File: config.mk
export PLATFORM = asap7
export DESIGN_NAME = ctrl_seq_flat
export DESIGN_NICKNAME = d
export VERILOG_FILES = /design/src/rtl/ctrl_seq_if.sv /design/src/rtl/ctrl_seq.sv /design/src/flat_wrapper.sv
export SDC_FILE = /design/constraint.sdc
export NUM_CORES = 1
export LEC_CHECK = 0
export ABC_AREA = 1
export BUFFER_PORTS_ARGS = -buffer_cell BUFx2_ASAP7_75t_R
export CAP_MARGIN = 40
export CORE_ASPECT_RATIO = 1.2
export CORE_UTILIZATION = 60
export CORNER = BC
export CTS_BUF_LIST = BUFx8_ASAP7_75t_R
export DETAILED_ROUTE_END_ITERATION = 10
export PLACE_DENSITY = 0.89
export SETUP_SLACK_MARGIN = 20.0
export SKIP_LAST_GASP = 1
export SYNTH_ARGS = -nofsm -noshare
export SYNTH_HDL_FRONTEND = slang
export SYNTH_SLANG_ARGS = --single-unit
File: constraint.sdc
# times in ps, capacitances in fF
create_clock -name Clk -period 460 [get_ports Clk]
set_clock_uncertainty 10 [all_clocks]
set_input_delay 92 -clock Clk [delete_from_list [all_inputs] [get_ports Clk]]
set_output_delay 92 -clock Clk [all_outputs]
set_load 0.5 [all_outputs]
File: src/rtl/ctrl_seq_if.sv
// ctrl_seq_if: control-sequencer bus between the fetch/ALU side (master) and the sequencer (slave)
interface ctrl_seq_if #(
  parameter int INSTR_W = 9,
  parameter int PCT_W   = 4,
  parameter int CNT_W   = 16
);
  logic               Start;
  logic [INSTR_W-1:0] Instruction;
  logic               AluZero;
  logic               AluNeg;
  logic               Jump;
  logic               Branch;
  logic               BranchTaken;
  logic               MemRead;
  logic               MemtoReg;
  logic               MemWrite;
  logic               ALUSrc;
  logic               RegWrite;
  logic               RegDst;
  logic [3:0]         ALUOp;
  logic [PCT_W-1:0]   PCTarg;
  logic               PCEn;
  logic               Done;
  logic [CNT_W-1:0]   CycleCount;
  modport master (
    output Start, Instruction, AluZero, AluNeg,
    input  Jump, Branch, BranchTaken, MemRead, MemtoReg, MemWrite, ALUSrc, RegWrite, RegDst,
    input  ALUOp, PCTarg, PCEn, Done, CycleCount
  );
  modport slave (
    input  Start, Instruction, AluZero, AluNeg,
    output Jump, Branch, BranchTaken, MemRead, MemtoReg, MemWrite, ALUSrc, RegWrite, RegDst,
    output ALUOp, PCTarg, PCEn, Done, CycleCount
  );
endinterface

File: src/rtl/ctrl_seq.sv
// ctrl_seq: multi-cycle control sequencer with flag register, internal branch resolution and halt
module ctrl_seq #(
  parameter int INSTR_W = 9,
  parameter int PCT_W   = 4,
  parameter int MEM_LAT = 2,
  parameter int CNT_W   = 16
) (
  input logic       Clk,
  input logic       Reset,
  ctrl_seq_if.slave bus
);
  localparam int MW = $clog2(MEM_LAT + 1);
  typedef enum logic [2:0] {IDLE, EXEC, MEM, WB, HALT} state_t;
  state_t           state_q, state_d;
  logic             flag_z_q, flag_z_d, flag_n_q, flag_n_d;
  logic [MW-1:0]    mem_cnt_q, mem_cnt_d;
  logic [CNT_W-1:0] cnt_q, cnt_d;
  logic [2:0]       op;
  logic [1:0]       fn;
  logic             is_ld, is_st, cond, mem_last, active;
  assign op       = bus.Instruction[INSTR_W-1 -: 3];
  assign fn       = bus.Instruction[1:0];
  assign is_ld    = op == 3'b110 && fn == 2'b00;
  assign is_st    = op == 3'b110 && fn == 2'b01;
  assign mem_last = mem_cnt_q == MW'(MEM_LAT - 1);
  assign active   = state_q == EXEC || state_q == MEM || state_q == WB;
  assign cond     = fn == 2'b00 ? flag_z_q : fn == 2'b01 ? !flag_z_q : fn == 2'b10 ? flag_n_q : 1'b1;
  assign bus.PCTarg     = bus.Instruction[PCT_W+1:2];
  assign bus.CycleCount = cnt_q;
  always_comb begin
    bus.Jump        = 1'b0;
    bus.Branch      = 1'b0;
    bus.BranchTaken = 1'b0;
    bus.MemRead     = 1'b0;
    bus.MemtoReg    = 1'b0;
    bus.MemWrite    = 1'b0;
    bus.ALUSrc      = 1'b0;
    bus.RegWrite    = 1'b0;
    bus.RegDst      = 1'b0;
    bus.ALUOp       = 4'b0000;
    bus.PCEn        = 1'b0;
    bus.Done        = 1'b0;
    state_d         = state_q;
    flag_z_d        = flag_z_q;
    flag_n_d        = flag_n_q;
    mem_cnt_d       = '0;
    cnt_d           = active && !(&cnt_q) ? cnt_q + 1'b1 : cnt_q;
    case (state_q)
      IDLE: state_d = bus.Start ? EXEC : IDLE;
      EXEC: begin
        bus.ALUOp    = 4'b1000;
        bus.RegWrite = 1'b1;
        bus.PCEn     = 1'b1;
        case (op)
          3'b000: bus.ALUOp = {2'b00, fn};
          3'b001: begin
            bus.ALUOp  = fn == 2'b00 ? 4'b1001 : fn == 2'b01 ? 4'b1010 : fn == 2'b10 ? 4'b0100 : 4'b0101;
            bus.RegDst = fn == 2'b00;
          end
          3'b010: begin
            bus.ALUSrc = 1'b1;
            bus.ALUOp  = 4'b1010;
          end
          3'b011: bus.ALUOp = fn == 2'b00 ? 4'b0110 : fn == 2'b01 ? 4'b0111 : fn == 2'b10 ? 4'b1011 : 4'b1000;
          3'b100: begin
            bus.Branch   = 1'b1;
            bus.RegWrite = 1'b0;
            bus.ALUOp    = 4'b1001;
          end
          3'b101: begin
            bus.Jump     = fn == 2'b00;
            bus.RegWrite = fn != 2'b00;
            bus.ALUOp    = fn == 2'b01 ? 4'b0001 : 4'b1000;
            flag_z_d     = fn == 2'b01 ? bus.AluZero : flag_z_q;
            flag_n_d     = fn == 2'b01 ? bus.AluNeg : flag_n_q;
          end
          3'b110: begin
            bus.PCEn = !(is_ld || is_st);
            state_d  = is_ld || is_st ? MEM : EXEC;
          end
          default: begin
            bus.ALUOp    = 4'b0000;
            bus.RegWrite = 1'b0;
            bus.PCEn     = 1'b0;
            state_d      = HALT;
          end
        endcase
        bus.BranchTaken = bus.Jump || (bus.Branch && cond);
      end
      MEM: begin
        // Instruction is held by fetch while PCEn=0, so ld/str is re-decoded here
        bus.ALUOp    = 4'b1001;
        bus.MemRead  = is_ld;
        bus.MemWrite = is_st;
        bus.PCEn     = mem_last && !is_ld;
        mem_cnt_d    = mem_last ? '0 : mem_cnt_q + 1'b1;
        state_d      = !mem_last ? MEM : is_ld ? WB : EXEC;
      end
      WB: begin
        bus.ALUOp    = 4'b1000;
        bus.MemtoReg = 1'b1;
        bus.RegWrite = 1'b1;
        bus.PCEn     = 1'b1;
        state_d      = EXEC;
      end
      HALT: bus.Done = 1'b1;
      default: state_d = IDLE;
    endcase
  end
  always_ff @(posedge Clk) begin
    if (Reset) begin
      state_q   <= IDLE;
      flag_z_q  <= 1'b0;
      flag_n_q  <= 1'b0;
      mem_cnt_q <= '0;
      cnt_q     <= '0;
    end else begin
      state_q   <= state_d;
      flag_z_q  <= flag_z_d;
      flag_n_q  <= flag_n_d;
      mem_cnt_q <= mem_cnt_d;
      cnt_q     <= cnt_d;
    end
  end
endmodule

File: src/flat_wrapper.sv
// flat-port wrapper written by rule: the top's interface ports become plain ports
module ctrl_seq_flat 
#(
  parameter int INSTR_W = 9,
  parameter int PCT_W   = 4,
  parameter int MEM_LAT = 2,
  parameter int CNT_W   = 16
)
  (Clk, Reset, bus_Start, bus_Instruction, bus_AluZero, bus_AluNeg, bus_Jump, bus_Branch, bus_BranchTaken, bus_MemRead, bus_MemtoReg, bus_MemWrite, bus_ALUSrc, bus_RegWrite, bus_RegDst, bus_ALUOp, bus_PCTarg, bus_PCEn, bus_Done, bus_CycleCount);
  ctrl_seq_if #(.INSTR_W(INSTR_W), .PCT_W(PCT_W), .CNT_W(CNT_W)) bus_i ();
  input logic Clk;
  input logic Reset;
  input wire logic [$bits(bus_i.Start)-1:0] bus_Start;
  input wire logic [$bits(bus_i.Instruction)-1:0] bus_Instruction;
  input wire logic [$bits(bus_i.AluZero)-1:0] bus_AluZero;
  input wire logic [$bits(bus_i.AluNeg)-1:0] bus_AluNeg;
  output wire logic [$bits(bus_i.Jump)-1:0] bus_Jump;
  output wire logic [$bits(bus_i.Branch)-1:0] bus_Branch;
  output wire logic [$bits(bus_i.BranchTaken)-1:0] bus_BranchTaken;
  output wire logic [$bits(bus_i.MemRead)-1:0] bus_MemRead;
  output wire logic [$bits(bus_i.MemtoReg)-1:0] bus_MemtoReg;
  output wire logic [$bits(bus_i.MemWrite)-1:0] bus_MemWrite;
  output wire logic [$bits(bus_i.ALUSrc)-1:0] bus_ALUSrc;
  output wire logic [$bits(bus_i.RegWrite)-1:0] bus_RegWrite;
  output wire logic [$bits(bus_i.RegDst)-1:0] bus_RegDst;
  output wire logic [$bits(bus_i.ALUOp)-1:0] bus_ALUOp;
  output wire logic [$bits(bus_i.PCTarg)-1:0] bus_PCTarg;
  output wire logic [$bits(bus_i.PCEn)-1:0] bus_PCEn;
  output wire logic [$bits(bus_i.Done)-1:0] bus_Done;
  output wire logic [$bits(bus_i.CycleCount)-1:0] bus_CycleCount;
  assign bus_i.Start = bus_Start;
  assign bus_i.Instruction = bus_Instruction;
  assign bus_i.AluZero = bus_AluZero;
  assign bus_i.AluNeg = bus_AluNeg;
  assign bus_Jump = bus_i.Jump;
  assign bus_Branch = bus_i.Branch;
  assign bus_BranchTaken = bus_i.BranchTaken;
  assign bus_MemRead = bus_i.MemRead;
  assign bus_MemtoReg = bus_i.MemtoReg;
  assign bus_MemWrite = bus_i.MemWrite;
  assign bus_ALUSrc = bus_i.ALUSrc;
  assign bus_RegWrite = bus_i.RegWrite;
  assign bus_RegDst = bus_i.RegDst;
  assign bus_ALUOp = bus_i.ALUOp;
  assign bus_PCTarg = bus_i.PCTarg;
  assign bus_PCEn = bus_i.PCEn;
  assign bus_Done = bus_i.Done;
  assign bus_CycleCount = bus_i.CycleCount;
  ctrl_seq #(.INSTR_W(INSTR_W), .PCT_W(PCT_W), .MEM_LAT(MEM_LAT), .CNT_W(CNT_W)) u_core (.Clk(Clk), .Reset(Reset), .bus(bus_i));
endmodule
==> impl_metrics.csv, run 1 <==
group,metric,value,unit
final_layout,final_cell_area,28.4,µm²
clocking,ctsHoldBuffers,0,
floorplanning,die_x,7.78,µm
drt,detail-route-antenna-nets,0,
synthesis,synth_warnings,1,
clocking,cts_buffers,3,
placed_design,portBuffers,40,
synthesis,syn_inst,214,
worst_setup_path,path_class,"in -> out",
clocking,clk_pin_slew,12,ps
drt,route.detailed.drc,0,
timing,fin_crit_sh,72.2,%
timing,max_freq,3010,MHz
clocking,insertion_delay,35,ps
worst_setup_path,crit_arrival,230,ps
final_layout,area_growth,18.0,%
clocking,root_buffer,"BUFx8",
floorplanning,num_rows,25,
clocking,cts.sinks,23,
drt,wire_per_inst,1.48,µm
synthesis,synth.area.top_cells,"DFFHQNx1, NOR2x1, AND3x1",
synthesis,synth_nets,228,
pwr,leakage,17.2,nW
global_route,grt_pass1_vias,1792,
hold_path,hold_class,"reg -> reg",
pwr,power_density,5800,nW/µm²
placed_design,placed_area,27.8,µm²
global_route,grtUsageTotal,8.28,%
outcome,status,"completed",
floorplanning,io_pins,49,
pwr,swShare,26.7,%
drt,finalWirelength,440,µm
pwr,power_frac_comb,19.1,%
synthesis,netlist_area,24.1,µm²
timing,rsz0062_at_grt,"no",
drt,wl_m4,33,µm
synthesis,yosys.area.top_type,"DFFHQNx1",
clocking,cts-resized-gates,0,
timing,setup_tns,0,ps
drt,route.m3.wl,226,µm
floorplanning,dieArea,69.6,µm²
pwr,clockPowerShare,33.2,%
timing,maxSlewViolCount,0,
global_route,overflow,0,
timing,post-route-min-period,332,ps
worst_setup_path,cp_max_fo,8,
timing,hold_violations,0,
worst_setup_path,cp_data_required_time,358,ps
timing,relSlewSlack,72.2,%
drt,drtIter0Drc,14,
final_layout,nNetsFinal,263,
synthesis,ys_seq_elements,23,
job,cap_violations,0,
final_layout,antenna_cells,0,
timing,whs,27.9,ps
clocking,postCtsSetupRepairBufs,0,
timing,setup_viol,0,
clocking,max-clock-path-buffers,2,
synthesis,synth_top_area_share,27.8,%
worst_setup_path,endpoint_kind,"output pin",
drt,drt-m2-wl,152,µm
drt,viasPerCell,6.05,
placed_design,place_hpwl,369,µm
floorplanning,coreArea,38.6,µm²
synthesis,yosysUniqueCellTypes,28,
pwr,switchingPower,0.0439,mW
timing,worstMarginPinSlew,89.1,ps
synthesis,yosysSeqAreaShare,27.8,%
floorplanning,die_y,8.94,µm
clocking,cts_tree,"done",
drt,firstDrtPassIters,3,
synthesis,synth.avg_cell_area,0.113,µm²
worst_setup_path,critPathLaunchType,"input pin",
worst_setup_path,reg2reg_setup_slack,236,ps
placed_design,place_congestion,0.541,
pwr,irDropWorstVdd,4.36,mV
pwr,p_int,0.121,mW
global_route,grt_pass1_wl,746,µm
pwr,seq_power_share,47.7,%
floorplanning,initial_core_util,62.3,%
final_layout,drive_gt1_share,32.3,%
global_route,grt_max_degree,15,
drt,vias,1802,
clocking,htreeDepth,1,
[path summary, 6_finish.rpt]
path / from / to / depth (start not counted)
worst max register to register: u_core.bus.CycleCount[0] / u_core.bus.CycleCount[0] / 8
worst max-delay path: bus_Instruction[7] / bus_ALUOp[0] / 9
worst min-delay path: u_core.bus.CycleCount[15] / u_core.bus.CycleCount[15] / 1
worst min register to register: u_core.bus.CycleCount[15] / u_core.bus.CycleCount[15] / 1
[synthesized netlist by cell type]
library cell / n
INVx1: 36
NOR2x1: 26
DFFHQNx1: 23
AND3x1: 20
NAND2x1: 17
AO21x1: 14
AOI21x1: 14
BUFx2: 10
OA21x2: 10
AND2x2: 7
OAI21x1: 6
OA211x2: 4
AOI211x1: 3
INVx2: 3
NAND3x1: 3
BUFx3: 2
NOR2x2: 2
NOR3x1: 2
OR3x1: 2
XOR2x2: 2
AND4x1: 1
NAND2x2: 1
NAND3x2: 1
NOR3x2: 1
OA31x2: 1
OAI22x1: 1
OR2x2: 1
XNOR2x2: 1
[logic make-up (layout without fill, tap and decap cells)]
logic type	count (synthesis)	count (layout)	synth area share [%]
DFF	23	23	27.8
xor gates and xnor gates	3	3	2.00
buffers and inverters	51	85	11.0
AOI/OAI and AO/OA	53	53	24.6
and+or+nand+nor	84	84	34.5
[layout by cell type (no fill, tap or decap), drive strengths merged]
cell type / n
BUF: 45
INV: 40
NOR2: 28
DFFHQN: 23
AND3: 20
NAND2: 18
AO21: 14
AOI21: 14
OA21: 10
AND2: 7
OAI21: 6
OA211: 4
NAND3: 4
AOI211: 3
NOR3: 3
OR3: 2
XOR2: 2
XNOR2: 1
OR2: 1
OAI22: 1
OA31: 1
AND4: 1
[routing by layer]
layer	vias up	part of all wire, %	GRT usage [%]
M2	936	35	15.9
M5	0	6.1	4.43
M6	0	0	0
M7	-	0	0
M4	31	7.5	2.26
M3	86	51	17.7
M1	749	-	-
[registers in the layout, summed over array words and instances, names as in the netlist]
name / flops
u_core.mem_cnt_q: 2
u_core.state_q: 3
u_core.bus.CycleCount: 16
u_core.flag_n_q: 1
u_core.flag_z_q: 1
[power groups by stage]
stage	combinational, mW	sequential [mW]	clock (mW)
4_1_cts	0.0315	0.0787	0.0555
5_1_grt	0.0328	0.0786	0.0570
6_report	0.0315	0.0786	0.0546
2_1_floorplan	0.0254	0.0809	0
3_3_place_gp	0.0293	0.0810	0
3_5_place_dp	0.0314	0.0810	0
[area by class of cell]
| cell class | count | area [µm²] |
|---|---|---|
| multi-input cells | 140 | 14.7 |
| flip-flops and latches | 23 | 6.71 |
| clock buffers | 3 | 0.525 |
| inverters | 39 | 1.75 |
| repair buffers | 42 | 3.21 |
| fillers | 214 | 10.2 |
| well taps | 50 | 1.46 |
| clock inverters | 1 | 0.0583 |
[per-stage QoR]
step / total power, mW / instances / setup WS [ps] / utilization (%)
3_3_place_gp: 0.110 / 292 / 133 / 71.3
2_1_floorplan: 0.106 / 214 / 152 / -
5_1_grt: 0.168 / 298 / 123 / 73.6
3_5_place_dp: 0.112 / 294 / 129 / 72.1
4_1_cts: 0.166 / 298 / 129 / 73.6
6_report: 0.165 / 298 / 128 / 73.6
[critical path, cell delays in order]
cell and delay (ps):
BUFx2 19, INVx1 17, NAND2x1 16, NOR2x1 14, AND2x2 21, AOI21x1 9
AND3x1 19, OAI21x1 7, BUFx2 14
(Power assumes the default switching activity.)
==> inputs of run 2 (changes only) <==
--- a/config.mk
+++ b/config.mk
@@ -9,11 +9,11 @@
 export BUFFER_PORTS_ARGS = -buffer_cell BUFx2_ASAP7_75t_R
 export CAP_MARGIN = 40
 export CORE_ASPECT_RATIO = 1.2
-export CORE_UTILIZATION = 60
+export CORE_UTILIZATION = 55
 export CORNER = BC
 export CTS_BUF_LIST = BUFx8_ASAP7_75t_R
 export DETAILED_ROUTE_END_ITERATION = 10
-export PLACE_DENSITY = 0.89
+export PLACE_DENSITY = 0.83
 export SETUP_SLACK_MARGIN = 20.0
 export SKIP_LAST_GASP = 1
 export SYNTH_ARGS = -nofsm -noshare
==> constraint.sdc (replaced) <==
# times in ps, capacitances in fF
create_clock -name Clk -period 321 [get_ports Clk]
set_clock_uncertainty 10 [all_clocks]
set_input_delay 64.2 -clock Clk [delete_from_list [all_inputs] [get_ports Clk]]
set_output_delay 64.2 -clock Clk [all_outputs]
set_load 0.5 [all_outputs]
==> impl_metrics.csv, run 2 (same netlist as run 1, synthesis figures left out) <==
group,metric,value,unit
outcome,status,"completed",
clocking,insertion_delay,35,ps
drt,viasPerCell,5.98,
final_layout,mostFrequentLayoutCells,"BUFx2, INVx1, NOR2x1",
placed_design,place_hpwl,363,µm
timing,maxSlewViolCount,0,
timing,whs,27.1,ps
job,cap_violations,0,
final_layout,final_cell_area,28.3,µm²
placed_design,placed_area,27.7,µm²
pwr,power_density,8300,nW/µm²
worst_setup_path,cp_max_fo,12,
drt,drt-m2-wl,149,µm
final_layout,nNetsFinal,262,
worst_setup_path,cp_data_required_time,247,ps
floorplanning,dieArea,74.4,µm²
timing,post-route-min-period,290,ps
timing,setup_viol,0,
worst_setup_path,path_cells,"INVx1 > AND3x1 > AND3x1 > AO21x1 > OR2x2 > BUFx2",
drt,finalWirelength,435,µm
pwr,irDropWorstVdd,2.56,mV
final_layout,drive_gt1_share,32.0,%
global_route,grt_pass1_wl,731,µm
clocking,cts-resized-gates,0,
worst_setup_path,startpoint,"u_core.state_q[0]",
timing,fin_crit_sh,90.5,%
drt,firstDrtPassIters,2,
placed_design,portBuffers,40,
pwr,leakage,17.0,nW
clocking,clk_pin_slew,13,ps
worst_setup_path,cpMostUsedCell,"AND3x1",
timing,relSlewSlack,72.1,%
drt,wire_per_inst,1.45,µm
clocking,postCtsSetupRepairBufs,0,
floorplanning,initial_core_util,57.2,%
worst_setup_path,ff2ff_path_depth,8,
timing,rsz0062_at_grt,"no",
worst_setup_path,slowest_delay,46,ps
worst_setup_path,cp.buffers_inverters,2,
drt,route.detailed.drc,0,
worst_setup_path,endpoint,"bus_ALUOp[3]",
global_route,grtUsageTotal,7.53,%
timing,max_freq,3440,MHz
worst_setup_path,endpoint_kind,"output pin",
drt,vias,1787,
floorplanning,die_y,9.25,µm
hold_path,hold_class,"reg -> reg",
worst_setup_path,crit_family,"simple AND/OR/NAND/NOR gates",
drt,wl_m4,46,µm
clocking,ctsHoldBuffers,0,
floorplanning,coreArea,42.1,µm²
timing,hold_violations,0,
worst_setup_path,r2r_end,"u_core.bus.CycleCount[7]",
final_layout,largest_reg_flops,16,
timing,worstMarginPinSlew,89.2,ps
worst_setup_path,reg2reg_setup_slack,78,ps
clocking,cts_tree,"done",
worst_setup_path,crit_arrival,216,ps
global_route,overflow,0,
floorplanning,die_x,8.04,µm
worst_setup_path,critPathLaunchType,"flip-flop",
clocking,root_buffer,"BUFx8",
worst_setup_path,path_class,"reg -> out",
global_route,grt_max_degree,15,
hold_path,min_from,"u_core.bus.CycleCount[15]",
clocking,cts_buffers,3,
floorplanning,io_pins,49,
final_layout,area_growth,17.4,%
timing,setup_tns,0,ps
drt,drtIter0Drc,22,
worst_setup_path,cp_num_cells,6,
final_layout,layout_commonest_cell,"BUFx2",
worst_setup_path,cpMaxStageDelayCell,"DFFHQNx1",
final_layout,antenna_cells,0,
clocking,cts.sinks,23,
drt,detail-route-antenna-nets,0,
placed_design,place_congestion,0.525,
worst_setup_path,rr_startpoint,"u_core.bus.CycleCount[1]",
drt,route.m3.wl,222,µm
global_route,grt_pass1_vias,1784,
floorplanning,num_rows,26,
clocking,htreeDepth,1,
clocking,max-clock-path-buffers,2,
[run 2: cell count changes in the layout (fill, tap and decap cells not counted), sizes merged]
cell  change
BUF       -1
[run 2: layer usage]
| metal | up-vias | GRT usage, % |
|---|---|---|
| M7 | - | 0 |
| M6 | 0 | 0.0880 |
| M5 | 2 | 3.04 |
| M4 | 23 | 3.17 |
| M3 | 98 | 16.7 |
| M2 | 917 | 13.7 |
| M1 | 747 | - |
[run 2: metrics by stage]
stage               total power, mW  worst slack (ps)  std cells  util (%)
detailed placement            0.159              47.2        295      65.8
floorplan                     0.152              68.3        214         -
global placement              0.159              49.4        295      65.8
finish                        0.235              30.5        299      67.2
CTS                           0.236              30.9        299      67.2
global route                  0.241              24.5        299      67.2
[run 2: report_power, final]
part / leakage (nW) / total, mW / internal, mW / switching (mW)
combinational: 12.7 / 0.0430 / 0.0176 / 0.0254
clock: 0.489 / 0.0794 / 0.0435 / 0.0359
sequential: 3.79 / 0.113 / 0.110 / 0.00224
total: 17.0 / 0.235 / 0.171 / 0.0635
[run 2: worst reg2reg max path, stage delays in order (launching register included)]
cell	delay (ps)
DFFHQNx1	50
NOR2x2	19
NAND2x2	21
NOR3x2	17
AOI21x1	41
BUFx3	36
NAND2x1	13
AND2x2	18
AND2x2	15
[run 2: how the worst min path moves through the flow]
stage | endpoint | cells after the start
2_1_floorplan | u_core.bus.CycleCount[15] | 1
3_3_place_gp | u_core.bus.CycleCount[15] | 1
3_5_place_dp | u_core.bus.CycleCount[15] | 1
4_1_cts | u_core.bus.CycleCount[15] | 1
5_1_grt | u_core.bus.CycleCount[15] | 1
6_report | u_core.bus.CycleCount[15] | 1
[run 2: cell type report]
| cell class | instances | area (µm²) |
|---|---|---|
| well taps | 52 | 1.52 |
| repair buffers | 41 | 3.00 |
| flip-flops and latches | 23 | 6.71 |
| clock buffers | 3 | 0.525 |
| inverters | 39 | 1.75 |
| fillers | 263 | 13.8 |
| multi-input cells | 140 | 14.7 |
| clock inverters | 1 | 0.0583 |
